Note: the PDK is modified. The flow below ran on IHP SG13G2 with a modified .lib file, in which the cells' delays, pin capacitances and power were randomly rescaled. The results are therefore not those of the original IHP SG13G2. The other PDK files (.lef, .gds, wire RC) are unchanged.

### config.mk
export PLATFORM = ihp-sg13g2
export DESIGN_NAME = rs_decode_corrector
export DESIGN_NICKNAME = d
export VERILOG_FILES = /design/src/rtl/rs_dec_pkg.sv /design/src/rtl/rs_err_table.sv /design/src/rtl/rs_decode_corrector.sv
export SDC_FILE = /design/constraint.sdc
export NUM_CORES = 1
export LEC_CHECK = 0
export BUFFER_PORTS_ARGS = -buffer_cell sg13g2_buf_2
export CAP_MARGIN = 30
export CORE_MARGIN = 20
export CORE_UTILIZATION = 65
export DETAILED_ROUTE_END_ITERATION = 6
export LIB_FILES = /design/modified/sg13g2_stdcell_typ_1p20V_25C.lib
export MAX_ROUTING_LAYER = Metal4
export PLACE_DENSITY = 0.91
export SYNTH_ARGS = -nofsm -noshare
export SYNTH_HDL_FRONTEND = slang
export SYNTH_SLANG_ARGS = --single-unit
### constraint.sdc
create_clock -name clock -period 10.7 [get_ports clock]
set_input_delay 0 -clock clock [delete_from_list [all_inputs] [get_ports clock]]
set_output_delay 0 -clock clock [all_outputs]
set_load 0.005 [all_outputs]
### src/rtl/rs_dec_pkg.sv
// Shared constants, error-table entry and FSM state type for the RS decoder output stage.
package rs_dec_pkg;

  localparam int unsigned SYM_W     = 8;
  localparam int unsigned ADDR_W    = 9;
  localparam int unsigned MEM_DEPTH = 264;
  localparam int unsigned N         = 204;
  localparam int unsigned T         = 8;
  localparam int unsigned LOC_W     = 8;
  localparam int unsigned CNT_W     = $clog2(T + 1);

  typedef struct packed {
    logic             valid;
    logic [LOC_W-1:0] loc;
    logic [SYM_W-1:0] mag;
  } err_entry_t;

  typedef enum logic [1:0] {
    ST_IDLE  = 2'd0,
    ST_READ  = 2'd1,
    ST_DRAIN = 2'd2
  } state_e;

endpackage

### src/rtl/rs_err_table.sv
// Double-banked error table: load bank fills from the Forney stage, active bank drives
// the per-symbol correction magnitude, delayed two cycles to line up with RAM data.
module rs_err_table
  import rs_dec_pkg::*;
(
  input  logic             clk_i,
  input  logic             rst_i,
  input  logic             wr_i,
  input  logic [LOC_W-1:0] loc_i,
  input  logic [SYM_W-1:0] mag_i,
  input  logic             swap_i,
  input  logic             rd_vld_i,
  input  logic [LOC_W-1:0] idx_i,
  output logic [SYM_W-1:0] mag_o,
  output logic             act_fail_o
);

  err_entry_t       ld_q  [T];
  err_entry_t       ld_d  [T];
  err_entry_t       act_q [T];
  err_entry_t       act_d [T];
  logic [CNT_W-1:0] ld_cnt_q, ld_cnt_d;
  logic             ld_fail_q, ld_fail_d;
  logic             act_fail_q, act_fail_d;
  logic [SYM_W-1:0] mag_c, mag_s1_q, mag_s2_q;

  // Swap first, so a write in the swap cycle lands in the freshly emptied load bank.
  always_comb begin
    ld_d       = ld_q;
    act_d      = act_q;
    ld_cnt_d   = ld_cnt_q;
    ld_fail_d  = ld_fail_q;
    act_fail_d = act_fail_q;
    if (swap_i) begin
      act_d      = ld_q;
      act_fail_d = ld_fail_q;
      for (int unsigned k = 0; k < T; k++) ld_d[k] = '0;
      ld_cnt_d   = '0;
      ld_fail_d  = 1'b0;
    end
    if (wr_i) begin
      if ((loc_i >= LOC_W'(N)) || (ld_cnt_d == CNT_W'(T))) begin
        ld_fail_d = 1'b1;
      end else begin
        for (int unsigned k = 0; k < T; k++) begin
          if (ld_cnt_d == CNT_W'(k)) begin
            ld_d[k].valid = 1'b1;
            ld_d[k].loc   = loc_i;
            ld_d[k].mag   = mag_i;
          end
        end
        ld_cnt_d = ld_cnt_d + CNT_W'(1);
      end
    end
  end

  // Parallel compare of all active entries; duplicate locations accumulate by XOR.
  always_comb begin
    mag_c = '0;
    for (int unsigned k = 0; k < T; k++) begin
      if (act_q[k].valid && (act_q[k].loc == idx_i)) mag_c = mag_c ^ act_q[k].mag;
    end
  end

  always_ff @(posedge clk_i or posedge rst_i) begin
    if (rst_i) begin
      for (int unsigned k = 0; k < T; k++) begin
        ld_q[k]  <= '0;
        act_q[k] <= '0;
      end
      ld_cnt_q   <= '0;
      ld_fail_q  <= 1'b0;
      act_fail_q <= 1'b0;
      mag_s1_q   <= '0;
      mag_s2_q   <= '0;
    end else begin
      ld_q       <= ld_d;
      act_q      <= act_d;
      ld_cnt_q   <= ld_cnt_d;
      ld_fail_q  <= ld_fail_d;
      act_fail_q <= act_fail_d;
      mag_s1_q   <= rd_vld_i ? mag_c : '0;
      mag_s2_q   <= mag_s1_q;
    end
  end

  assign mag_o      = mag_s2_q;
  assign act_fail_o = act_fail_q;

endmodule

### src/rtl/rs_decode_corrector.sv
// RS decoder output stage: reads a buffered codeword from the RAM, XORs in error
// magnitudes and streams the corrected symbols with sop/eop/fail flags.
module rs_decode_corrector
  import rs_dec_pkg::*;
(
  input  logic              clock,
  input  logic              reset,
  input  logic              err_wr,
  input  logic [LOC_W-1:0]  err_loc,
  input  logic [SYM_W-1:0]  err_mag,
  input  logic              start,
  input  logic [ADDR_W-1:0] base_addr,
  input  logic              dec_fail,
  output logic              busy,
  output logic [ADDR_W-1:0] rdaddress,
  output logic              rden,
  input  logic [SYM_W-1:0]  q,
  output logic              out_valid,
  output logic [SYM_W-1:0]  out_data,
  output logic              out_sop,
  output logic              out_eop,
  output logic              out_fail
);

  state_e            state_q, state_d;
  logic [LOC_W-1:0]  idx_q, idx_d;
  logic [ADDR_W-1:0] addr_q, addr_d;
  logic              rden_q, rden_d;
  logic              dfail_q, dfail_d;
  logic              start_acc_c, last_c, busy_d;
  logic              v1_q, sop1_q, eop1_q, fail1_q;
  logic              v2_q, sop2_q, eop2_q, fail2_q;
  logic              busy_q, out_valid_q, out_sop_q, out_eop_q, out_fail_q;
  logic [SYM_W-1:0]  out_data_q;
  logic [SYM_W-1:0]  mag_al;
  logic              act_fail;

  assign last_c = (idx_q == LOC_W'(N - 1));

  rs_err_table u_err_table (
    .clk_i      (clock),
    .rst_i      (reset),
    .wr_i       (err_wr),
    .loc_i      (err_loc),
    .mag_i      (err_mag),
    .swap_i     (start_acc_c),
    .rd_vld_i   (rden_q),
    .idx_i      (idx_q),
    .mag_o      (mag_al),
    .act_fail_o (act_fail)
  );

  // Next-state: read sequencing, address wrap and start acceptance.
  always_comb begin
    state_d     = state_q;
    idx_d       = idx_q;
    addr_d      = addr_q;
    rden_d      = rden_q;
    dfail_d     = dfail_q;
    start_acc_c = 1'b0;
    unique case (state_q)
      ST_IDLE: begin
        if (start) start_acc_c = 1'b1;
      end
      ST_READ: begin
        idx_d  = idx_q + LOC_W'(1);
        addr_d = (addr_q == ADDR_W'(MEM_DEPTH - 1)) ? '0 : addr_q + ADDR_W'(1);
        if (last_c) begin
          if (start) begin
            start_acc_c = 1'b1;
          end else begin
            state_d = ST_DRAIN;
            rden_d  = 1'b0;
            idx_d   = '0;
          end
        end
      end
      ST_DRAIN: begin
        if (start) start_acc_c = 1'b1;
        else if (!v1_q && !v2_q) state_d = ST_IDLE;
      end
      default: state_d = ST_IDLE;
    endcase
    if (start_acc_c) begin
      state_d = ST_READ;
      idx_d   = '0;
      addr_d  = base_addr;
      rden_d  = 1'b1;
      dfail_d = dec_fail;
    end
    busy_d = (state_d != ST_IDLE) | rden_q | v1_q;
  end

  always_ff @(posedge clock or posedge reset) begin
    if (reset) begin
      state_q <= ST_IDLE;
      idx_q   <= '0;
      addr_q  <= '0;
      rden_q  <= 1'b0;
      dfail_q <= 1'b0;
      busy_q  <= 1'b0;
    end else begin
      state_q <= state_d;
      idx_q   <= idx_d;
      addr_q  <= addr_d;
      rden_q  <= rden_d;
      dfail_q <= dfail_d;
      busy_q  <= busy_d;
    end
  end

  // Two flag stages matching RAM latency, then the registered output stage.
  always_ff @(posedge clock or posedge reset) begin
    if (reset) begin
      v1_q        <= 1'b0;
      sop1_q      <= 1'b0;
      eop1_q      <= 1'b0;
      fail1_q     <= 1'b0;
      v2_q        <= 1'b0;
      sop2_q      <= 1'b0;
      eop2_q      <= 1'b0;
      fail2_q     <= 1'b0;
      out_valid_q <= 1'b0;
      out_data_q  <= '0;
      out_sop_q   <= 1'b0;
      out_eop_q   <= 1'b0;
      out_fail_q  <= 1'b0;
    end else begin
      v1_q        <= rden_q;
      sop1_q      <= rden_q & (idx_q == '0);
      eop1_q      <= rden_q & last_c;
      fail1_q     <= rden_q & (dfail_q | act_fail);
      v2_q        <= v1_q;
      sop2_q      <= sop1_q;
      eop2_q      <= eop1_q;
      fail2_q     <= fail1_q;
      out_valid_q <= v2_q;
      out_data_q  <= v2_q ? (q ^ (fail2_q ? '0 : mag_al)) : '0;
      out_sop_q   <= sop2_q;
      out_eop_q   <= eop2_q;
      out_fail_q  <= fail2_q;
    end
  end

  assign busy      = busy_q;
  assign rdaddress = addr_q;
  assign rden      = rden_q;
  assign out_valid = out_valid_q;
  assign out_data  = out_data_q;
  assign out_sop   = out_sop_q;
  assign out_eop   = out_eop_q;
  assign out_fail  = out_fail_q;

endmodule

### ihp-sg13g2_excerpts/config.mk
# Some lines of ihp-sg13g2/config.mk
# A value set with ?= is a default, which the design's own settings replace.
export DONT_USE_CELLS += \
sg13g2_lgcp_1 \
sg13g2_sighold \
sg13g2_slgcp_1 \
sg13g2_dfrbp_2
export IO_PLACER_V ?= Metal2
export IO_PLACER_H ?= Metal3
export CORE_MARGIN ?= 17.5
export PLACE_DENSITY ?= 0.65
export MIN_ROUTING_LAYER    ?= Metal2
export MAX_ROUTING_LAYER    ?= Metal5
### ihp-sg13g2_excerpts/tech.lef
# Some lines of ihp-sg13g2/lef/sg13g2_tech.lef
LAYER Metal1
  TYPE ROUTING ;
  DIRECTION HORIZONTAL ;
  PITCH 0.42 ;
  WIDTH 0.16 ;
END Metal1
LAYER Metal2
  TYPE ROUTING ;
  DIRECTION VERTICAL ;
  PITCH 0.48 ;
  WIDTH 0.20 ;
END Metal2
LAYER Metal3
  TYPE ROUTING ;
  DIRECTION HORIZONTAL ;
  PITCH 0.42 ;
  WIDTH 0.20 ;
END Metal3
LAYER Metal4
  TYPE ROUTING ;
  DIRECTION VERTICAL ;
  PITCH 0.48 ;
  WIDTH 0.20 ;
END Metal4
LAYER Metal5
  TYPE ROUTING ;
  DIRECTION HORIZONTAL ;
  PITCH 0.42 ;
  WIDTH 0.20 ;
END Metal5
# Some lines of ihp-sg13g2/lef/sg13g2_stdcell.lef
SITE CoreSite
  CLASS CORE ;
  SIZE 0.48 BY 3.78 ;
END CoreSite
### ihp-sg13g2_excerpts/setRC.tcl
# Some lines of ihp-sg13g2/setRC.tcl
# Resistance in kohm and capacitance in pF, per um of wire. Final timing uses extracted values instead.
set_layer_rc -layer Metal2 -resistance 2.53519E-03 -capacitance 1.69121E-04
set_layer_rc -layer Metal3 -resistance 1.54329E-03 -capacitance 1.82832E-04
set_layer_rc -layer Metal4 -resistance 6.31424E-04 -capacitance 1.66454E-04
set_layer_rc -layer Metal5 -resistance 6.84051E-04 -capacitance 8.57431E-05
set_wire_rc -signal -resistance 2.07259E-03 -capacitance 1.73072E-04
set_wire_rc -clock -resistance 2.48603E-03 -capacitance 1.44812E-04
### ihp-sg13g2_excerpts/modified/cells.lib
/* modified .lib: these are not the original PDK's values */
/* Excerpt of the modified library that the flow read. It holds, for a selection of cell families,
   the type with the most total area after synthesis (run 1). Some cells of the worst setup path
   after layout (run 1) are included. Some of that path's arcs have their delay table, with only the
   index points near the path's slews and loads. Of an arc's conditions, only those that set its
   delay on the path are kept. The other tables are samples, cut to their first index points.
   Everything else is left out. */
/* /design/modified/sg13g2_stdcell_typ_1p20V_25C.lib (modified) */
library (sg13g2_stdcell_typ_1p20V_25C) {
  delay_model : table_lookup;
  capacitive_load_unit (1,pf);
  leakage_power_unit : "1pW";
  time_unit : "1ns";
  voltage_unit : "1V";
  nom_voltage : 1.2;
  power_lut_template (POWER_7x7ds1) {
    variable_1 : input_transition_time;
    variable_2 : total_output_net_capacitance;
  }
  lu_table_template (TIMING_DELAY_7x7ds1) {
    variable_1 : input_net_transition;
    variable_2 : total_output_net_capacitance;
  }
  power_lut_template (passive_POWER_7x1ds1) {
    variable_1 : input_transition_time;
  }
  cell (sg13g2_a21oi_1) {
    area : 9.072;
    cell_leakage_power : 176.295;
    pin (Y) {
      direction : "output";
      function : "!((A1*A2)+B1)";
      timing () {
        related_pin : "A1";
        timing_sense : negative_unate;
        timing_type : combinational;
        cell_rise (TIMING_DELAY_7x7ds1) {
          index_1 ("0.0186, 0.0966, 0.174");
          index_2 ("0.001, 0.0234, 0.039");
          values ( \
            "0.0394046, 0.150111, 0.225738", \
            "0.0610242, 0.177376, 0.25336", \
            "0.0728587, 0.2003, 0.27725" \
          );
        }
      }
    }
    pin (A1) {
      direction : "input";
      capacitance : 0.00316462;
      rise_capacitance : 0.00313522;
      fall_capacitance : 0.00319402;
    }
    pin (A2) {
      direction : "input";
      capacitance : 0.00320196;
      rise_capacitance : 0.00325061;
      fall_capacitance : 0.00315332;
    }
    pin (B1) {
      direction : "input";
      capacitance : 0.0030222;
      rise_capacitance : 0.00309624;
      fall_capacitance : 0.00294818;
    }
  }
  cell (sg13g2_and2_1) {
    area : 9.072;
    cell_leakage_power : 220.176;
    pin (X) {
      direction : "output";
      function : "(A*B)";
      timing () {
        related_pin : "B";
        timing_sense : positive_unate;
        timing_type : combinational;
        cell_rise (TIMING_DELAY_7x7ds1) {
          index_1 ("0.0966, 0.174");
          index_2 ("0.039, 0.0648, 0.108");
          values ( \
            "0.204307, 0.27237, 0.386174", \
            "0.225523, 0.293711, 0.407349" \
          );
        }
      }
    }
    pin (A) {
      direction : "input";
      capacitance : 0.00205947;
      rise_capacitance : 0.00206094;
      fall_capacitance : 0.002058;
    }
    pin (B) {
      direction : "input";
      capacitance : 0.00205426;
      rise_capacitance : 0.0020975;
      fall_capacitance : 0.00201102;
    }
  }
  cell (sg13g2_buf_1) {
    area : 7.2576;
    cell_leakage_power : 169.888;
    pin (X) {
      direction : "output";
      function : "A";
      timing () {
        related_pin : "A";
        timing_sense : positive_unate;
        timing_type : combinational;
        cell_rise (TIMING_DELAY_7x7ds1) {
          index_1 ("0.0186, 0.0966, 0.174, 0.3294, 0.6408");
          index_2 ("0.001, 0.0234, 0.039, 0.0648");
          values ( \
            "0.0427428, 0.0991709, 0.136646, 0.198504", \
            "0.0713579, 0.128336, 0.165872, 0.227633", \
            "0.0892577, 0.14687, 0.184335, 0.2462", \
            "0.114301, 0.174325, 0.21172, 0.273305", \
            "0.147968, 0.214147, 0.251221, 0.312728" \
          );
        }
      }
    }
    pin (A) {
      direction : "input";
      capacitance : 0.00244446;
      rise_capacitance : 0.00247615;
      fall_capacitance : 0.00241277;
    }
  }
  cell (sg13g2_dfrbpq_1) {
    area : 48.9888;
    cell_leakage_power : 495.201;
    pin (Q) {
      direction : "output";
      function : "IQ";
      timing () {
        related_pin : "CLK";
        timing_sense : non_unate;
        timing_type : rising_edge;
        cell_fall (TIMING_DELAY_7x7ds1) {
          index_1 ("0.0186, 0.0966");
          index_2 ("0.0234, 0.039, 0.0648");
          values ( \
            "0.202844, 0.236419, 0.291833", \
            "0.239447, 0.273155, 0.32854" \
          );
        }
      }
    }
    pin (CLK) {
      direction : "input";
      capacitance : 0.00240962;
      rise_capacitance : 0.00258333;
      fall_capacitance : 0.00220696;
      internal_power () {
        rise_power (passive_POWER_7x1ds1) {
          index_1 ("0.0186, 0.0966");
          values ( \
            "0.00618621, 0.00596988" \
          );
        }
      }
    }
    pin (D) {
      direction : "input";
      capacitance : 0.00123507;
      rise_capacitance : 0.00122629;
      fall_capacitance : 0.00124386;
    }
    pin (RESET_B) {
      direction : "input";
      capacitance : 0.00442539;
      rise_capacitance : 0.00443403;
      fall_capacitance : 0.00441819;
    }
    ff (IQ,IQN) {
      clear : "RESET_B'";
      clocked_on : "CLK";
      next_state : "D";
    }
  }
  cell (sg13g2_inv_1) {
    area : 5.4432;
    cell_leakage_power : 53.5527;
    pin (Y) {
      direction : "output";
      function : "!(A)";
      timing () {
        related_pin : "A";
        timing_sense : negative_unate;
        timing_type : combinational;
        cell_rise (TIMING_DELAY_7x7ds1) {
          index_1 ("0.0186, 0.0966, 0.174");
          index_2 ("0.001, 0.0234");
          values ( \
            "0.0158348, 0.0653706", \
            "0.0306717, 0.0980818", \
            "0.0380837, 0.123993" \
          );
        }
      }
    }
    pin (A) {
      direction : "input";
      capacitance : 0.0031542;
      rise_capacitance : 0.00321112;
      fall_capacitance : 0.00309728;
    }
  }
  cell (sg13g2_mux2_1) {
    area : 18.144;
    cell_leakage_power : 421.24;
    pin (X) {
      direction : "output";
      function : "(!S*A0)+(S*A1)";
      timing () {
        related_pin : "A0";
        timing_sense : positive_unate;
        timing_type : combinational;
        cell_rise (TIMING_DELAY_7x7ds1) {
          index_1 ("0.0186, 0.0966, 0.174");
          index_2 ("0.001, 0.0234, 0.039");
          values ( \
            "0.0964255, 0.182619, 0.236797", \
            "0.13977, 0.226369, 0.280665", \
            "0.169266, 0.256955, 0.311426" \
          );
        }
      }
      internal_power () {
        related_pin : "S";
        rise_power (POWER_7x7ds1) {
          index_1 ("0.0186, 0.0966, 0.174");
          index_2 ("0.001, 0.0234, 0.039");
          values ( \
            "0.00444762, 0.00463411, 0.00464759", \
            "0.00440286, 0.0045799, 0.00460851", \
            "0.00438757, 0.00452992, 0.0045601" \
          );
        }
      }
    }
    pin (A0) {
      direction : "input";
      capacitance : 0.00250249;
      rise_capacitance : 0.00254071;
      fall_capacitance : 0.00246427;
    }
    pin (A1) {
      direction : "input";
      capacitance : 0.00259615;
      rise_capacitance : 0.00263421;
      fall_capacitance : 0.00255809;
    }
    pin (S) {
      direction : "input";
      capacitance : 0.00454528;
      rise_capacitance : 0.00458693;
      fall_capacitance : 0.00450363;
    }
  }
  cell (sg13g2_nand2_1) {
    area : 7.2576;
    cell_leakage_power : 105.619;
    pin (Y) {
      direction : "output";
      function : "!(A*B)";
      internal_power () {
        related_pin : "B";
        rise_power (POWER_7x7ds1) {
          index_1 ("0.0186, 0.0966, 0.174");
          index_2 ("0.001, 0.0234, 0.039");
          values ( \
            "0.00113171, 0.00121731, 0.00120299", \
            "0.0010432, 0.00113833, 0.00114134", \
            "0.0011107, 0.00110255, 0.00112408" \
          );
        }
      }
    }
    pin (A) {
      direction : "input";
      capacitance : 0.00268391;
      rise_capacitance : 0.00272271;
      fall_capacitance : 0.00264512;
    }
    pin (B) {
      direction : "input";
      capacitance : 0.00276965;
      rise_capacitance : 0.00287931;
      fall_capacitance : 0.00265999;
    }
  }
  cell (sg13g2_nand4_1) {
    area : 10.8864;
    pin (Y) {
      direction : "output";
      function : "!(A*B*C*D)";
      timing () {
        related_pin : "D";
        timing_sense : negative_unate;
        timing_type : combinational;
        cell_fall (TIMING_DELAY_7x7ds1) {
          index_1 ("0.174, 0.3294");
          index_2 ("0.001, 0.0234");
          values ( \
            "0.12397, 0.307167", \
            "0.14944, 0.346935" \
          );
        }
      }
    }
    pin (A) {
      direction : "input";
      capacitance : 0.00267006;
      rise_capacitance : 0.0026993;
      fall_capacitance : 0.00264081;
    }
    pin (B) {
      direction : "input";
      capacitance : 0.00279962;
      rise_capacitance : 0.00288949;
      fall_capacitance : 0.00270973;
    }
    pin (C) {
      direction : "input";
      capacitance : 0.00281704;
      rise_capacitance : 0.00291873;
      fall_capacitance : 0.00271534;
    }
    pin (D) {
      direction : "input";
      capacitance : 0.00278939;
      rise_capacitance : 0.00290278;
      fall_capacitance : 0.002676;
    }
  }
  cell (sg13g2_nor3_1) {
    area : 9.072;
    pin (Y) {
      direction : "output";
      function : "!(A+B+C)";
      timing () {
        related_pin : "B";
        timing_sense : negative_unate;
        timing_type : combinational;
        cell_rise (TIMING_DELAY_7x7ds1) {
          index_1 ("0.0966, 0.174, 0.3294");
          index_2 ("0.001, 0.0234, 0.039");
          values ( \
            "0.11385, 0.352695, 0.514511", \
            "0.132659, 0.383657, 0.545568", \
            "0.15746, 0.442767, 0.608656" \
          );
        }
      }
    }
    pin (A) {
      direction : "input";
      capacitance : 0.0033723;
      rise_capacitance : 0.00332655;
      fall_capacitance : 0.00341804;
    }
    pin (B) {
      direction : "input";
      capacitance : 0.00338493;
      rise_capacitance : 0.00337417;
      fall_capacitance : 0.00339571;
    }
    pin (C) {
      direction : "input";
      capacitance : 0.00324661;
      rise_capacitance : 0.00333332;
      fall_capacitance : 0.0031599;
    }
  }
  cell (sg13g2_nor4_1) {
    area : 10.8864;
    cell_leakage_power : 129.69;
    pin (Y) {
      direction : "output";
      function : "!(A+B+C+D)";
    }
    pin (A) {
      direction : "input";
      capacitance : 0.00334516;
      rise_capacitance : 0.00330669;
      fall_capacitance : 0.00338362;
    }
    pin (B) {
      direction : "input";
      capacitance : 0.00336336;
      rise_capacitance : 0.00335313;
      fall_capacitance : 0.00337357;
    }
    pin (C) {
      direction : "input";
      capacitance : 0.00332901;
      rise_capacitance : 0.00334451;
      fall_capacitance : 0.0033135;
    }
    pin (D) {
      direction : "input";
      capacitance : 0.0031725;
      rise_capacitance : 0.0032754;
      fall_capacitance : 0.00306962;
    }
  }
  cell (sg13g2_o21ai_1) {
    area : 9.072;
    cell_leakage_power : 176.03;
    pin (Y) {
      direction : "output";
      function : "!((A1+A2)*B1)";
      timing () {
        related_pin : "B1";
        timing_sense : negative_unate;
        timing_type : combinational;
        when : "(!A1 * A2)";
        cell_rise (TIMING_DELAY_7x7ds1) {
          index_1 ("0.0186, 0.0966");
          index_2 ("0.001, 0.0234, 0.039");
          values ( \
            "0.0267355, 0.10594, 0.159274", \
            "0.0509918, 0.150201, 0.204695" \
          );
        }
      }
    }
    pin (A1) {
      direction : "input";
      capacitance : 0.003911;
      rise_capacitance : 0.00401845;
      fall_capacitance : 0.00380355;
    }
    pin (A2) {
      direction : "input";
      capacitance : 0.0038751;
      rise_capacitance : 0.00409195;
      fall_capacitance : 0.00365825;
    }
    pin (B1) {
      direction : "input";
      capacitance : 0.00372317;
      rise_capacitance : 0.00382756;
      fall_capacitance : 0.00361878;
    }
  }
  cell (sg13g2_or2_1) {
    area : 9.072;
    cell_leakage_power : 151.661;
    pin (X) {
      direction : "output";
      function : "(A+B)";
      timing () {
        related_pin : "A";
        timing_sense : positive_unate;
        timing_type : combinational;
        cell_rise (TIMING_DELAY_7x7ds1) {
          index_1 ("0.0186, 0.0966, 0.174");
          index_2 ("0.001, 0.0234, 0.039");
          values ( \
            "0.0529847, 0.115001, 0.155828", \
            "0.0879186, 0.150426, 0.191303", \
            "0.110447, 0.173772, 0.21461" \
          );
        }
      }
    }
    pin (A) {
      direction : "input";
      capacitance : 0.00237;
      rise_capacitance : 0.00236093;
      fall_capacitance : 0.00237906;
    }
    pin (B) {
      direction : "input";
      capacitance : 0.00220524;
      rise_capacitance : 0.002255;
      fall_capacitance : 0.00215546;
    }
  }
  cell (sg13g2_xnor2_1) {
    area : 14.5152;
    cell_leakage_power : 311.627;
    pin (Y) {
      direction : "output";
      function : "!(A^B)";
      timing () {
        related_pin : "A";
        timing_sense : non_unate;
        timing_type : combinational;
        cell_rise (TIMING_DELAY_7x7ds1) {
          index_1 ("0.0186, 0.0966");
          index_2 ("0.001, 0.0234");
          values ( \
            "0.0685391, 0.234883", \
            "0.103242, 0.275415" \
          );
        }
      }
    }
    pin (A) {
      direction : "input";
      capacitance : 0.00550935;
      rise_capacitance : 0.00554188;
      fall_capacitance : 0.00547683;
    }
    pin (B) {
      direction : "input";
      capacitance : 0.00498654;
      rise_capacitance : 0.00500742;
      fall_capacitance : 0.00496567;
    }
  }
}
# results with the modified .lib
Word-level counts from Yosys, hierarchy flattened
Index checks and enable logic that the tools add are counted.
{ "word_totals": {"reg_bits": 336, "inputBits": 38, "out_inout_bits": 23} }
{ "classes": {"add_sub_neg": 3, "magnitude_cmp": 1, "eq_ne": 21, "muxes": 48, "bitwise_logic": 14, "n_reduce_logical": 20} }
{ "op_table": {"columns": ["cell", "count"], "rows": [
  ["136-bit 2-to-1 mux", 3],
  ["17-bit 2-to-1 mux", 8],
  ["8-bit 2-to-1 mux", 15],
  ["8-bit equality test", 8],
  ["8-bit bitwise XOR", 8],
  ["9-bit 2-to-1 mux", 3],
  ["4-bit by 3-bit equality test with 1-bit output (second input constant)", 4],
  ["4-bit 2-to-1 mux", 3],
  ["2-bit 2-to-1 mux", 5],
  ["9-bit by 1-bit adder with 9-bit output (second input constant)", 1],
  ["9-bit equality test (second input constant)", 1],
  ["1-bit logical AND", 9],
  ["1-bit 2-to-1 mux", 9],
  ["8-bit by 1-bit adder with 8-bit output (second input constant)", 1],
  ["4-bit by 2-bit equality test with 1-bit output (second input constant)", 2],
  ["8-bit equality test (second input constant)", 1],
  ["8-bit greater-or-equal comparator (second input constant)", 1],
  ["8-bit zero test", 1],
  ["2-bit case mux with 3 select lines", 1],
  ["2-bit nonzero test", 3],
  ["4-bit by 1-bit adder with 4-bit output (second input constant)", 1],
  ["4-bit by 1-bit equality test with 1-bit output (second input constant)", 1],
  ["4-bit equality test (second input constant)", 1],
  ["4-bit zero test", 1],
  ["other kinds (11)", 16]
]} }

Longest topological paths before layout
Gate-level depths: netlist (run 1).
{ "logic_depth": {"word_depth": 18, "depth_mapped": 11, "mapped_depth_nobuf": 7} }

Cells and area by module
Synthesis (run 1) repeated with hierarchy kept, for this count alone.
{ "unflattened": {"hier_cells": 1371, "area_unflattened_um2": 28384.4} }
{ "by_module_without_submodules": {"columns": ["module", "instances", "cells_each", "area_each_um2", "seq_area_each_um2"], "rows": [
  ["rs_err_table", 1, 1185, 24841.0, 14402.7],
  ["rs_decode_corrector", 1, 186, 3543.5, 2057.5]
]} }

Least setup slack after synthesis (run 1)
Ideal clock, no wire load.
{ "synth_timing": {"kind": "register to register", "start": "register idx_q[7]", "end": "register u_err_table.mag_s1_q[2]", "t_arrival_ns": 1.426, "required_ns": 10.588, "setup_slack_ns": 9.161, "path_stages_with_launch": 9, "path_buffers": 1, "period_less_slack_ns": 1.539, "path_cell_list": "dfrbpq_1 > buf_16 > xor2_1 > nor4_2 > nand4_1 > xnor2_1 > xnor2_1 > xnor2_1 > and2_1"} }
{ "synth_via": {"elab_chain_len": 18} }
{ "synth_lines": {"columns": ["element", "line", "source"], "rows": [
  ["start: declaration", "rs_decode_corrector.sv:26", "logic [LOC_W-1:0] idx_q, idx_d;"],
  ["start signal: assignment", "rs_decode_corrector.sv:104", "idx_q <= idx_d;"],
  ["8-bit equality test", "rs_err_table.sv:61", "if (act_q[k].valid && (act_q[k].loc == idx_i)) mag_c = mag_c ^ act_q[k].mag;"],
  ["1-bit logical AND", "rs_err_table.sv:61", null],
  ["8-bit 2-to-1 mux", "rs_err_table.sv:61", null],
  ["8-bit bitwise XOR", "rs_err_table.sv:61", null],
  ["8-bit 2-to-1 mux", "rs_err_table.sv:61", null],
  ["8-bit bitwise XOR", "rs_err_table.sv:61", null],
  ["8-bit 2-to-1 mux", "rs_err_table.sv:61", null],
  ["8-bit bitwise XOR", "rs_err_table.sv:61", null],
  ["[2 not listed]", null, null],
  ["8-bit 2-to-1 mux", "rs_err_table.sv:61", null],
  ["8-bit bitwise XOR", "rs_err_table.sv:61", null],
  ["8-bit 2-to-1 mux", "rs_err_table.sv:61", null],
  ["8-bit bitwise XOR", "rs_err_table.sv:61", null],
  ["8-bit 2-to-1 mux", "rs_err_table.sv:61", null],
  ["8-bit bitwise XOR", "rs_err_table.sv:61", null],
  ["8-bit 2-to-1 mux *", "rs_err_table.sv:61", null],
  ["8-bit 2-to-1 mux *", "rs_err_table.sv:82", "mag_s1_q <= rd_vld_i ? mag_c : '0;"],
  ["end signal: assignment", "rs_err_table.sv:82", null],
  ["end: declaration", "rs_err_table.sv:25", "logic [SYM_W-1:0] mag_c, mag_s1_q, mag_s2_q;"]
]} }
Mark *: on every way between the ends. The rest lies on a longest branch, timed or not.
A chain may end at the register's enable or synchronous reset.

Worst setup path after layout (run 1)
{ "layout_timing": {"start": "register idx_q[5]", "end": "register u_err_table.act_q[16] (netlist bit)"} }
{ "layout_via": {"elab_chain_len": 3} }
{ "layout_lines": {"columns": ["element", "line", "source"], "rows": [
  ["8-bit equality test", "rs_decode_corrector.sv:38", "assign last_c = (idx_q == LOC_W'(N - 1));"],
  ["1-bit 2-to-1 mux", "rs_decode_corrector.sv:68", "if (last_c) begin"],
  ["1-bit case mux with 2 select lines", "rs_decode_corrector.sv:61", "unique case (state_q)"],
  ["end signal: assignment", "rs_err_table.sv:78", "act_q <= act_d;"],
  ["end: declaration", "rs_err_table.sv:20", "err_entry_t act_q [T];"]
]} }
No other way between the ends.

Cells and area after synthesis (run 1), for the excerpt's cell types
{ "synth_cell_usage": {"columns": ["cell_type", "count", "total_area_um2"], "rows": [
  ["dfrbpq_1", 336, 16460.2],
  ["nand2_1", 312, 2264.4],
  ["mux2_1", 102, 1850.7],
  ["a21oi_1", 134, 1215.6],
  ["xnor2_1", 80, 1161.2],
  ["o21ai_1", 74, 671.3],
  ["buf_1", 62, 450.0],
  ["nor4_1", 40, 435.5],
  ["inv_1", 71, 386.5],
  ["nand4_1", 33, 359.3],
  ["and2_1", 28, 254.0],
  ["nor3_1", 9, 81.6],
  ["or2_1", 3, 27.2],
  ["other types (19)", 197, 2360.4],
  ["total", 1481, 27977.9]
]} }

Worst setup path after layout (run 1), arc by arc
With extracted wires. A load is pins plus wire; the timer also models wire resistance, so a delay can differ from the table's value at that load.
{ "layout_path_start": {"kind": "register to register", "launch_clk_at_ns": 0.2809} }
{ "layout_path_arcs": {"columns": ["cell_type", "arc", "edges", "wire_delay_in_ns", "input_transition_ns", "fanout", "load_pF", "arc_delay_ns"], "rows": [
  ["dfrbpq_1", "CLK -> Q", "rise -> fall", 0.0000, 0.0209, 6, 0.0496, 0.2592],
  ["nor3_1", "B -> Y", "fall -> rise", 0.0002, 0.1518, 3, 0.0147, 0.2788],
  ["nand4_1", "D -> Y", "rise -> fall", 0.0002, 0.2604, 5, 0.0222, 0.3194],
  ["o21ai_1", "A2 -> Y", "fall -> rise", 0.0002, 0.2745, 2, 0.0069, 0.1841],
  ["and2_1", "B -> X", "rise -> rise", 0.0000, 0.1394, 7, 0.0562, 0.2600],
  ["buf_1", "A -> X", "rise -> rise", 0.0021, 0.2218, 7, 0.0532, 0.2251],
  ["buf_1", "A -> X", "rise -> rise", 0.0021, 0.1907, 6, 0.0436, 0.1978],
  ["buf_1", "A -> X", "rise -> rise", 0.0006, 0.1572, 7, 0.0431, 0.1898],
  ["buf_1", "A -> X", "rise -> rise", 0.0004, 0.1557, 8, 0.0413, 0.1850],
  ["buf_1", "A -> X", "rise -> rise", 0.0009, 0.1495, 4, 0.0279, 0.1516],
  ["buf_1", "A -> X", "rise -> rise", 0.0004, 0.1032, 8, 0.0374, 0.1634],
  ["nand2_1", "B -> Y", "rise -> fall", 0.0001, 0.1356, 1, 0.0092, 0.1062],
  ["o21ai_1", "B1 -> Y", "fall -> rise", 0.0001, 0.0722, 1, 0.0050, 0.0599]
]} }
{ "layout_path_end": {"t_arrival_ns": 2.8686, "required_ns": 10.8460, "setup_slack_ns": 7.9774} }

# results with the modified .lib
==> impl_metrics.yaml, run 1 <==
timing:
  finalMaxSlewViolations: 0
  max_clock_freq_ghz: 0.367
  clock-skew-final_ns: 0.0101
  tightest_slew_ns: 0.571
  fin_crit_ns: 2.72
  hold_violations: 0
  maxSlewHeadroom_pct: 77.2
  drv_fanout: 0
  hold_ws_ns: 0.0613
  rsz0062_at_grt: "no"
  finalCritPeriodShare_pct: 25.4
  setup_viol: 0
  fin_setup_tns_ns: 0
power_and_ir_drop:
  seq_power_share_pct: 51.1
  ir_worst_vdd_mv: 2.30
  p_clk_share_pct: 26.0
  p_sw_share_pct: 35.4
  pwr-share-comb_pct: 22.9
  internal_power_mw: 1.94
  switchingPower_mw: 1.07
  leakagePower_nw: 1070
  cellPowerDensity_mw_per_mm2: 95.7
die:
  io_pins: 61
  tap_cells: 0
  rows: 54
  core_area_sq_mm: 0.0422
  start_util_pct: 66.3
  dieArea_sq_mm: 0.0612
  die_h_um: 247
  die_w_um: 247
global_routing:
  first_global_vias: 11700
  grt_pass1_wl_um: 89900
  grt_max_degree: 9
  antenna_found_initial: 0
  grt_use_total_pct: 17.5
  grt-ovfl-total: 0
logic_synthesis:
  syn_avg_cell_area_sq_um: 18.9
  synth_seq_cells: 336
  syn-num-nets: 1519
  ys.flop_type: "dfrbpq_1"
  synth_area_leaders: "dfrbpq_1 59%, nand2_1 8.1%, mux2_1 6.6%"
  synth_cells: 1481
  synth.distinct_cells: 32
  synth_top_area_share_pct: 58.8
  synth_warnings: 1
  netlist_area_sq_mm: 0.0280
  synth_seq_area_share_pct: 58.8
  yosysTopAreaCell: "dfrbpq_1"
clock_network:
  tritoncts: "built"
  clock_path_buffers: 3
  cts_resized: 0
  cts_buffers: 51
  clkSlewWorstSetupHoldPaths_ns: 0.02
  root_buffer: "buf_8"
  clock_latency_ns: 0.29
  htree_levels: 3
  clkSinkCount: 336
final_layout:
  drive_gt1_share_pct: 7.95
  nNetsFinal: 1706
  insertedDiodeCount: 0
  num-fill-cells: 1453
  area_growth_pct: 12.5
worst_setup_path:
  cp-start-kind: "flip-flop"
  rr_endpoint: "u_err_table.act_q[16]"
  r2r_slack_ns: 7.98
  crit_type: "reg2reg"
  r2r-start: "idx_q[5]"
  cp.required_ns: 10.85
  critPathArrivalTime_ns: 2.87
  r2r_cells: 12
  endpoint_kind: "flip-flop"
  path_max_fanout: 8
placed_design:
  dp_hpwl_um: 40000
  port_buffers: 60
  gp_congestion: 0.675
route:
  viasPerCell: 7.36
  wire_per_inst_um: 35.5
  final_antenna_net_count: 0
  routed_wl_um: 59300
  dr.first_iter.drc_count: 1045
  remaining_drc_errors: 0
  vias: 12300
  dr.pass1.iters: 7
run_status:
  status: "finished, final reports clean"
run:
  drv_cap: 0
min_path:
  hp-class: "in2async"
## layer usage
layer,GRT usage [%],wire length [um],vias up
Metal5,-,0,-
Metal1,-,-,5571
Metal3,17.8,24300,806
Metal2,33.5,29200,5924
Metal4,1.06,5740,0
## power by group through the flow
stage	clock (mW)	sequential, mW	combinational [mW]
floorplan	0	1.45	0.472
global placement	0	1.51	0.583
detailed placement	0	1.53	0.625
CTS	0.778	1.53	0.664
global route	0.822	1.57	0.750
finish	0.785	1.54	0.689
## cells in the mapped netlist (4+ instances only)
library cell	count
buf_8	4
and2_1	28
o21ai_1	74
nor3_2	4
nand2_1	312
nor4_1	40
and4_1	4
nand4_1	33
nor2_1	23
mux2_1	102
xnor2_1	80
buf_4	8
nor4_2	5
dfrbpq_1	336
buf_2	40
nand3_1	19
inv_1	71
nor3_1	9
nor2_2	7
a21oi_1	134
nand2b_1	11
buf_1	62
a21o_1	4
xor2_1	54
## kinds of logic after synthesis
logic type,synth area share [%]
and+or+nand+nor,15.2
DFF,58.8
xor gates and xnor gates,6.95
muxes,6.61
buffers and inverters,5.20
AOI/OAI and AO/OA,7.20
## worst max-delay path: stages (launching register included)
cell      delay (ns)
dfrbpq_1        0.26
nor3_1          0.28
nand4_1         0.32
o21ai_1         0.18
and2_1          0.26
buf_1           0.23
buf_1           0.20
buf_1           0.19
buf_1           0.18
buf_1           0.15
buf_1           0.16
nand2_1         0.11
o21ai_1         0.06
## layout make-up
type | instances | area (sq um) | area share (%)
Multi-Input combinational cell | 959 | 10100 | 32.0
Clock buffer | 57 | 2390 | 7.59
Timing Repair Buffer | 249 | 2190 | 6.95
Inverter | 71 | 386 | 1.23
Sequential cell | 336 | 16500 | 52.3
## cell usage in the layout (no fill, tap or decap)
cell           instances
and3_1                 2
nor2b_1                2
nor2_1                23
nand3_1               19
dlygate4sd3_1         30
xor2_1                54
o21ai_1               74
nor4_2                 5
nor4_1                40
nor2_2                 7
inv_1                 71
nand4_1               33
a21oi_1              134
nor3_2                 4
dfrbpq_1             336
a221oi_1               3
nand2_1              312
nand2b_1              11
nor3_1                 9
a21o_1                 4
buf_8                  9
xnor2_1               80
a22oi_1                3
or2_1                  3
and2_1                28
or4_1                  1
mux2_1               102
buf_2                 60
buf_1                159
nand3b_1               2
buf_16                48
and4_1                 4
## through the flow
stage / setup WS, ns / cells / instance area, sq um / power, mW / util [%]
2_1_floorplan: 6.71 / 1481 / 28000 / 1.92 / -
5_1_grt: 7.89 / 1672 / 31500 / 3.14 / 74.6
6_report: 7.98 / 1672 / 31500 / 3.01 / 74.6
3_5_place_dp: 8.19 / 1585 / 28600 / 2.15 / 67.7
3_3_place_gp: 8.38 / 1585 / 28600 / 2.09 / 67.7
4_1_cts: 8.10 / 1672 / 31500 / 2.97 / 74.6
## sequential cells by signal (all words and copies together) (netlist names), 4 cells and up
name                  flops
u_err_table.act_q       136
out_data                  8
u_err_table.ld_cnt_q      4
u_err_table.mag_o         8
u_err_table.mag_s1_q      8
rdaddress                 9
idx_q                     8
u_err_table.ld_q        136
## what timing repair did
| item | CTS | global route |
|---|---|---|
| hold endpoints to repair | 97 | 0 |
| hold buffers | 30 | 0 |
| setup buffers | 0 | 0 |
## worst max path at each step
stage,from,end,slack [ns],cells after the start
floorplan,reset,busy,6.71,1
global placement,idx_q[5],u_err_table.act_q[16],8.38,12
detailed placement,idx_q[5],u_err_table.act_q[16],8.19,12
CTS,idx_q[5],u_err_table.act_q[16],8.10,12
global route,idx_q[5],u_err_table.act_q[16],7.89,12
finish,idx_q[5],u_err_table.act_q[16],7.98,12
(Power assumes the default switching activity.)
==> run 2: changes to the inputs <==
CORE_UTILIZATION = 60   (was 65)
PLACE_DENSITY = 0.85   (was 0.91)
clock period = 2.7 ns   (was 10.7 ns; I/O delays follow)
# results with the modified .lib
==> impl_metrics.yaml, run 2 (synthesized netlist as in run 1, its figures left out) <==
die:
  die_w_um: 256
  start_util_pct: 61.3
  core_area_sq_mm: 0.0456
  rows: 56
  tap_cells: 0
  die_h_um: 256
  dieArea_sq_mm: 0.0655
  io_pins: 61
clock_network:
  htree_levels: 3
  tritoncts: "built"
  postCtsSetupBuffers: 0
  clkSinkCount: 336
  clkSlewWorstSetupHoldPaths_ns: 0.02
  cts_resized: 0
  clock_path_buffers: 3
  cts_buffers: 51
  root_buffer: "buf_8"
  clock_latency_ns: 0.28
final_layout:
  multi_input_area_sq_mm: 0.0101
  fin_cells: 1682
  drive_gt1_share_pct: 8.26
  post-route-util_pct: 69.2
  final_area_sq_mm: 0.0316
  nNetsFinal: 1716
  register_area_sq_mm: 0.0165
  insertedDiodeCount: 0
  num-fill-cells: 1826
  mostFrequentLayoutCells: "336 x dfrbpq_1, 312 x nand2_1, 164 x buf_1, 134 x a21oi_1, 102 x mux2_1"
  area_growth_pct: 12.9
  mostFrequentLayoutCell: "dfrbpq_1"
placed_design:
  dp_hpwl_um: 39500
  dp.cells: 1595
  gp_congestion: 0.629
  place_ws_ns: 0.279
  port_buffers: 60
  placed_cell_area_sq_mm: 0.0287
timing:
  drv_fanout: 0
  finalCritPeriodShare_pct: 92.3
  finalWorstSetupSlack_ns: 0.209
  fin_crit_ns: 2.49
  maxSlewHeadroom_pct: 75.6
  finalMaxSlewViolations: 0
  rsz0062_at_grt: "no"
  fin_setup_tns_ns: 0
  max_clock_freq_ghz: 0.401
  setup_viol: 0
  clock-skew-final_ns: 0.00715
  tightest_slew_ns: 0.612
  hold_violations: 0
power_and_ir_drop:
  leakagePower_nw: 1260
  ir_worst_vdd_mv: 8.68
  cellPowerDensity_mw_per_mm2: 373
worst_setup_path:
  endpoint_kind: "flip-flop"
  cp-start-kind: "flip-flop"
  critPathArrivalTime_ns: 2.65
  crit_type: "reg2reg"
  path_max_fanout: 8
  cp.required_ns: 2.86
  r2r_slack_ns: 0.21
route:
  dr.pass1.iters: 5
  final_antenna_net_count: 0
  routed.top_layer: "Metal4"
  routedLengthmetal2_um: 28700
  dr.first_iter.drc_count: 839
  wl_metal3_um: 23900
  vias: 11700
  routed_wl_um: 56200
  remaining_drc_errors: 0
  wire_per_inst_um: 33.4
  viasPerCell: 6.98
  dr_wl_metal4_um: 3570
global_routing:
  first_global_vias: 11500
  grt_max_degree: 9
  grt_use_total_pct: 15.5
  antenna_found_initial: 0
  grt-ovfl-total: 0
  grt_pass1_wl_um: 85900
run_status:
  status: "finished, final reports clean"
min_path:
  hp-class: "in2async"
run:
  drv_cap: 0
## run 2: metrics by stage
step / hold WS [ns] / power, mW
2_1_floorplan: 0.0944 / 7.57
3_3_place_gp: 0.158 / 8.35
3_5_place_dp: 0.163 / 8.54
4_1_cts: 0.0520 / 11.7
5_1_grt: 0.0601 / 12.4
6_report: 0.0638 / 11.8
## run 2: cell type report
type / count / area share [%]
sequential: 336 / 52.1
inverter: 71 / 1.23
clock buffer: 57 / 7.57
timing repair buffer: 259 / 7.23
multi-input combinational: 959 / 31.9
## run 2: power breakdown
group / total (mW) / switching (mW) / internal, mW
Clock: 3.07 / 1.41 / 1.66
Combinational: 2.69 / 1.89 / 0.802
Sequential: 6.04 / 0.784 / 5.25
## run 2: final timing paths
check                            from                      end  cells after the start
max                          idx_q[2]  u_err_table.mag_s1_q[4]                      8
min                             reset     u_err_table.ld_q[53]                      3
max reg2reg                  idx_q[2]  u_err_table.mag_s1_q[4]                      8
min reg2reg                    sop1_q                   sop2_q                      0
max in group asynchronous       reset   u_err_table.act_q[111]                      7
min in group clock         err_loc[6]     u_err_table.ld_q[65]                      4
## run 2: per-layer routing
layer / vias to the layer above / global-route usage, %
Metal5: - / -
Metal4: 0 / 0.566
Metal3: 531 / 16.7
Metal2: 5628 / 29.0
Metal1: 5586 / -
## run 2: repair_timing
item	CTS	global route
setup endpoints to repair	0	0
hold buffers	30	0
hold endpoints to repair	100	0
## run 2: worst max-delay path, stage by stage (launching register included)
cell and delay (ns):
dfrbpq_1 0.26, buf_1 0.23, xnor2_1 0.20, nand4_1 0.51, nor4_1 0.38, xor2_1 0.31, xnor2_1 0.21, xnor2_1 0.17
and2_1 0.10
==> run 3: changes to the inputs <==
CORE_MARGIN = default   (was 20)
# results with the modified .lib
==> impl_metrics.yaml, run 3 (synthesized netlist as in run 1, its figures left out) <==
run_status:
  status: "finished, final reports clean"
worst_setup_path:
  r2r_cells: 8
  r2r_slack_ns: 0.32
  cp_common_cell: "xnor2_1"
  path_max_fanout: 8
  rr_endpoint: "u_err_table.mag_s1_q[2]"
  crit_chain: "buf_2, xnor2_1, nand4_1, nor4_1, xor2_1, xnor2_1, xnor2_1, and2_1"
  critical_path_buf_inv_count: 1
  critPathArrivalTime_ns: 2.54
  r2r-start: "idx_q[0]"
  cp.required_ns: 2.86
  crit_type: "reg2reg"
  slowest_delay_ns: 0.52
  endpoint_kind: "flip-flop"
  cp_top_family: "simple AND/OR/NAND/NOR gates"
  cp-start-kind: "flip-flop"
  crit_slowest_cell: "nand4_1"
route:
  wl_metal3_um: 22900
  wire_per_inst_um: 32.4
  vias: 11600
  remaining_drc_errors: 0
  dr.pass1.iters: 5
  viasPerCell: 6.94
  final_antenna_net_count: 0
  routed_wl_um: 54300
  routedLengthmetal2_um: 27800
  dr.first_iter.drc_count: 949
  dr_wl_metal4_um: 3580
power_and_ir_drop:
  cellPowerDensity_mw_per_mm2: 372
  leakagePower_nw: 1260
  ir_worst_vdd_mv: 6.62
final_layout:
  multi_input_area_sq_mm: 0.0101
  drive_gt1_share_pct: 8.48
  insertedDiodeCount: 0
  register_area_sq_mm: 0.0165
  num-fill-cells: 1844
  mostFrequentLayoutCells: "336 x dfrbpq_1, 312 x nand2_1, 154 x buf_1, 134 x a21oi_1, 102 x mux2_1"
  mostFrequentLayoutCell: "dfrbpq_1"
  area_growth_pct: 12.7
  nNetsFinal: 1709
die:
  rows: 56
  die_h_um: 251
  start_util_pct: 61.3
  core_area_sq_mm: 0.0456
  io_pins: 61
  dieArea_sq_mm: 0.0630
  die_w_um: 251
  tap_cells: 0
global_routing:
  grt_max_degree: 9
  antenna_found_initial: 0
  grt_use_total_pct: 15.7
  grt_pass1_wl_um: 83200
  first_global_vias: 11300
  grt-ovfl-total: 0
timing:
  rsz0062_at_grt: "no"
  finalMaxSlewViolations: 0
  fin_setup_tns_ns: 0
  hold_violations: 0
  finalCritPeriodShare_pct: 88.3
  setup_viol: 0
  hold_ws_ns: 0.0799
  clock-skew-final_ns: 0.00545
  max_clock_freq_ghz: 0.420
  tightest_slew_ns: 0.557
  maxSlewHeadroom_pct: 77.8
  drv_fanout: 0
  fin_crit_ns: 2.38
placed_design:
  port_buffers: 60
  dp_hpwl_um: 39200
  gp_congestion: 0.657
run:
  drv_cap: 0
min_path:
  hp-class: "in2reg"
  hold_start: "err_loc[4]"
  whs_path_depth: 4
  whs_endpoint: "u_err_table.ld_q[114]"
clock_network:
  clkSlewWorstSetupHoldPaths_ns: 0.02
  tritoncts: "built"
  htree_levels: 3
  root_buffer: "buf_8"
  clock_path_buffers: 3
  cts_resized: 0
  clkSinkCount: 336
  cts_buffers: 51
  clock_latency_ns: 0.27
run 3: worst max-delay path by stage:
stage,start,endpoint,cells past startpoint
2_1_floorplan,reset,busy,1
3_3_place_gp,idx_q[4],u_err_table.mag_s1_q[2],8
3_5_place_dp,idx_q[4],u_err_table.mag_s1_q[2],8
4_1_cts,idx_q[0],u_err_table.mag_s1_q[2],8
5_1_grt,idx_q[4],u_err_table.mag_s1_q[2],8
6_report,idx_q[0],u_err_table.mag_s1_q[2],8
run 3: through the flow:
step / cells / worst slack (ns) / utilization (%) / total power, mW / area [sq um]
after floorplan: 1481 / 0.580 / - / 7.57 / 28000
after CTS: 1675 / 0.375 / 69.1 / 11.7 / 31500
after detailed placement: 1588 / 0.485 / 62.8 / 8.53 / 28700
final: 1675 / 0.317 / 69.1 / 11.7 / 31500
after global placement: 1588 / 0.553 / 62.8 / 8.34 / 28700
after global routing: 1675 / 0.207 / 69.1 / 12.3 / 31500
run 3: power breakdown:
part / switching, mW / internal [mW]
sequential: 0.794 / 5.25
clock: 1.39 / 1.66
combinational: 1.84 / 0.798
total: 4.02 / 7.71
run 3: repair_timing:
| action | 4_1_cts | 5_1_grt |
|---|---|---|
| setup buffers | 0 | 0 |
| hold endpoints to repair | 98 | 0 |
| hold buffers | 30 | 0 |
run 3: cell type report:
cell class	instances	share of cell area [%]
Multi-Input combinational cell	959	31.9
Clock buffer	57	7.58
Sequential cell	336	52.2
Timing Repair Buffer	252	7.10
Inverter	71	1.23
run 3: routing by layer:
metal   part of all wire, %  vias to the layer above  global-route usage, %
Metal2                   51                     5496                   29.7
Metal5                    0                        -                      -
Metal3                   42                      567                   16.5
Metal4                  6.6                        0                  0.564
Metal1                    -                     5565                      -
run 3: worst register-to-register path: stages (launching register included):
cell and delay (ns):
dfrbpq_1 0.28, buf_2 0.17, xnor2_1 0.20, nand4_1 0.52, nor4_1 0.43, xor2_1 0.26
xnor2_1 0.16, xnor2_1 0.15, and2_1 0.10
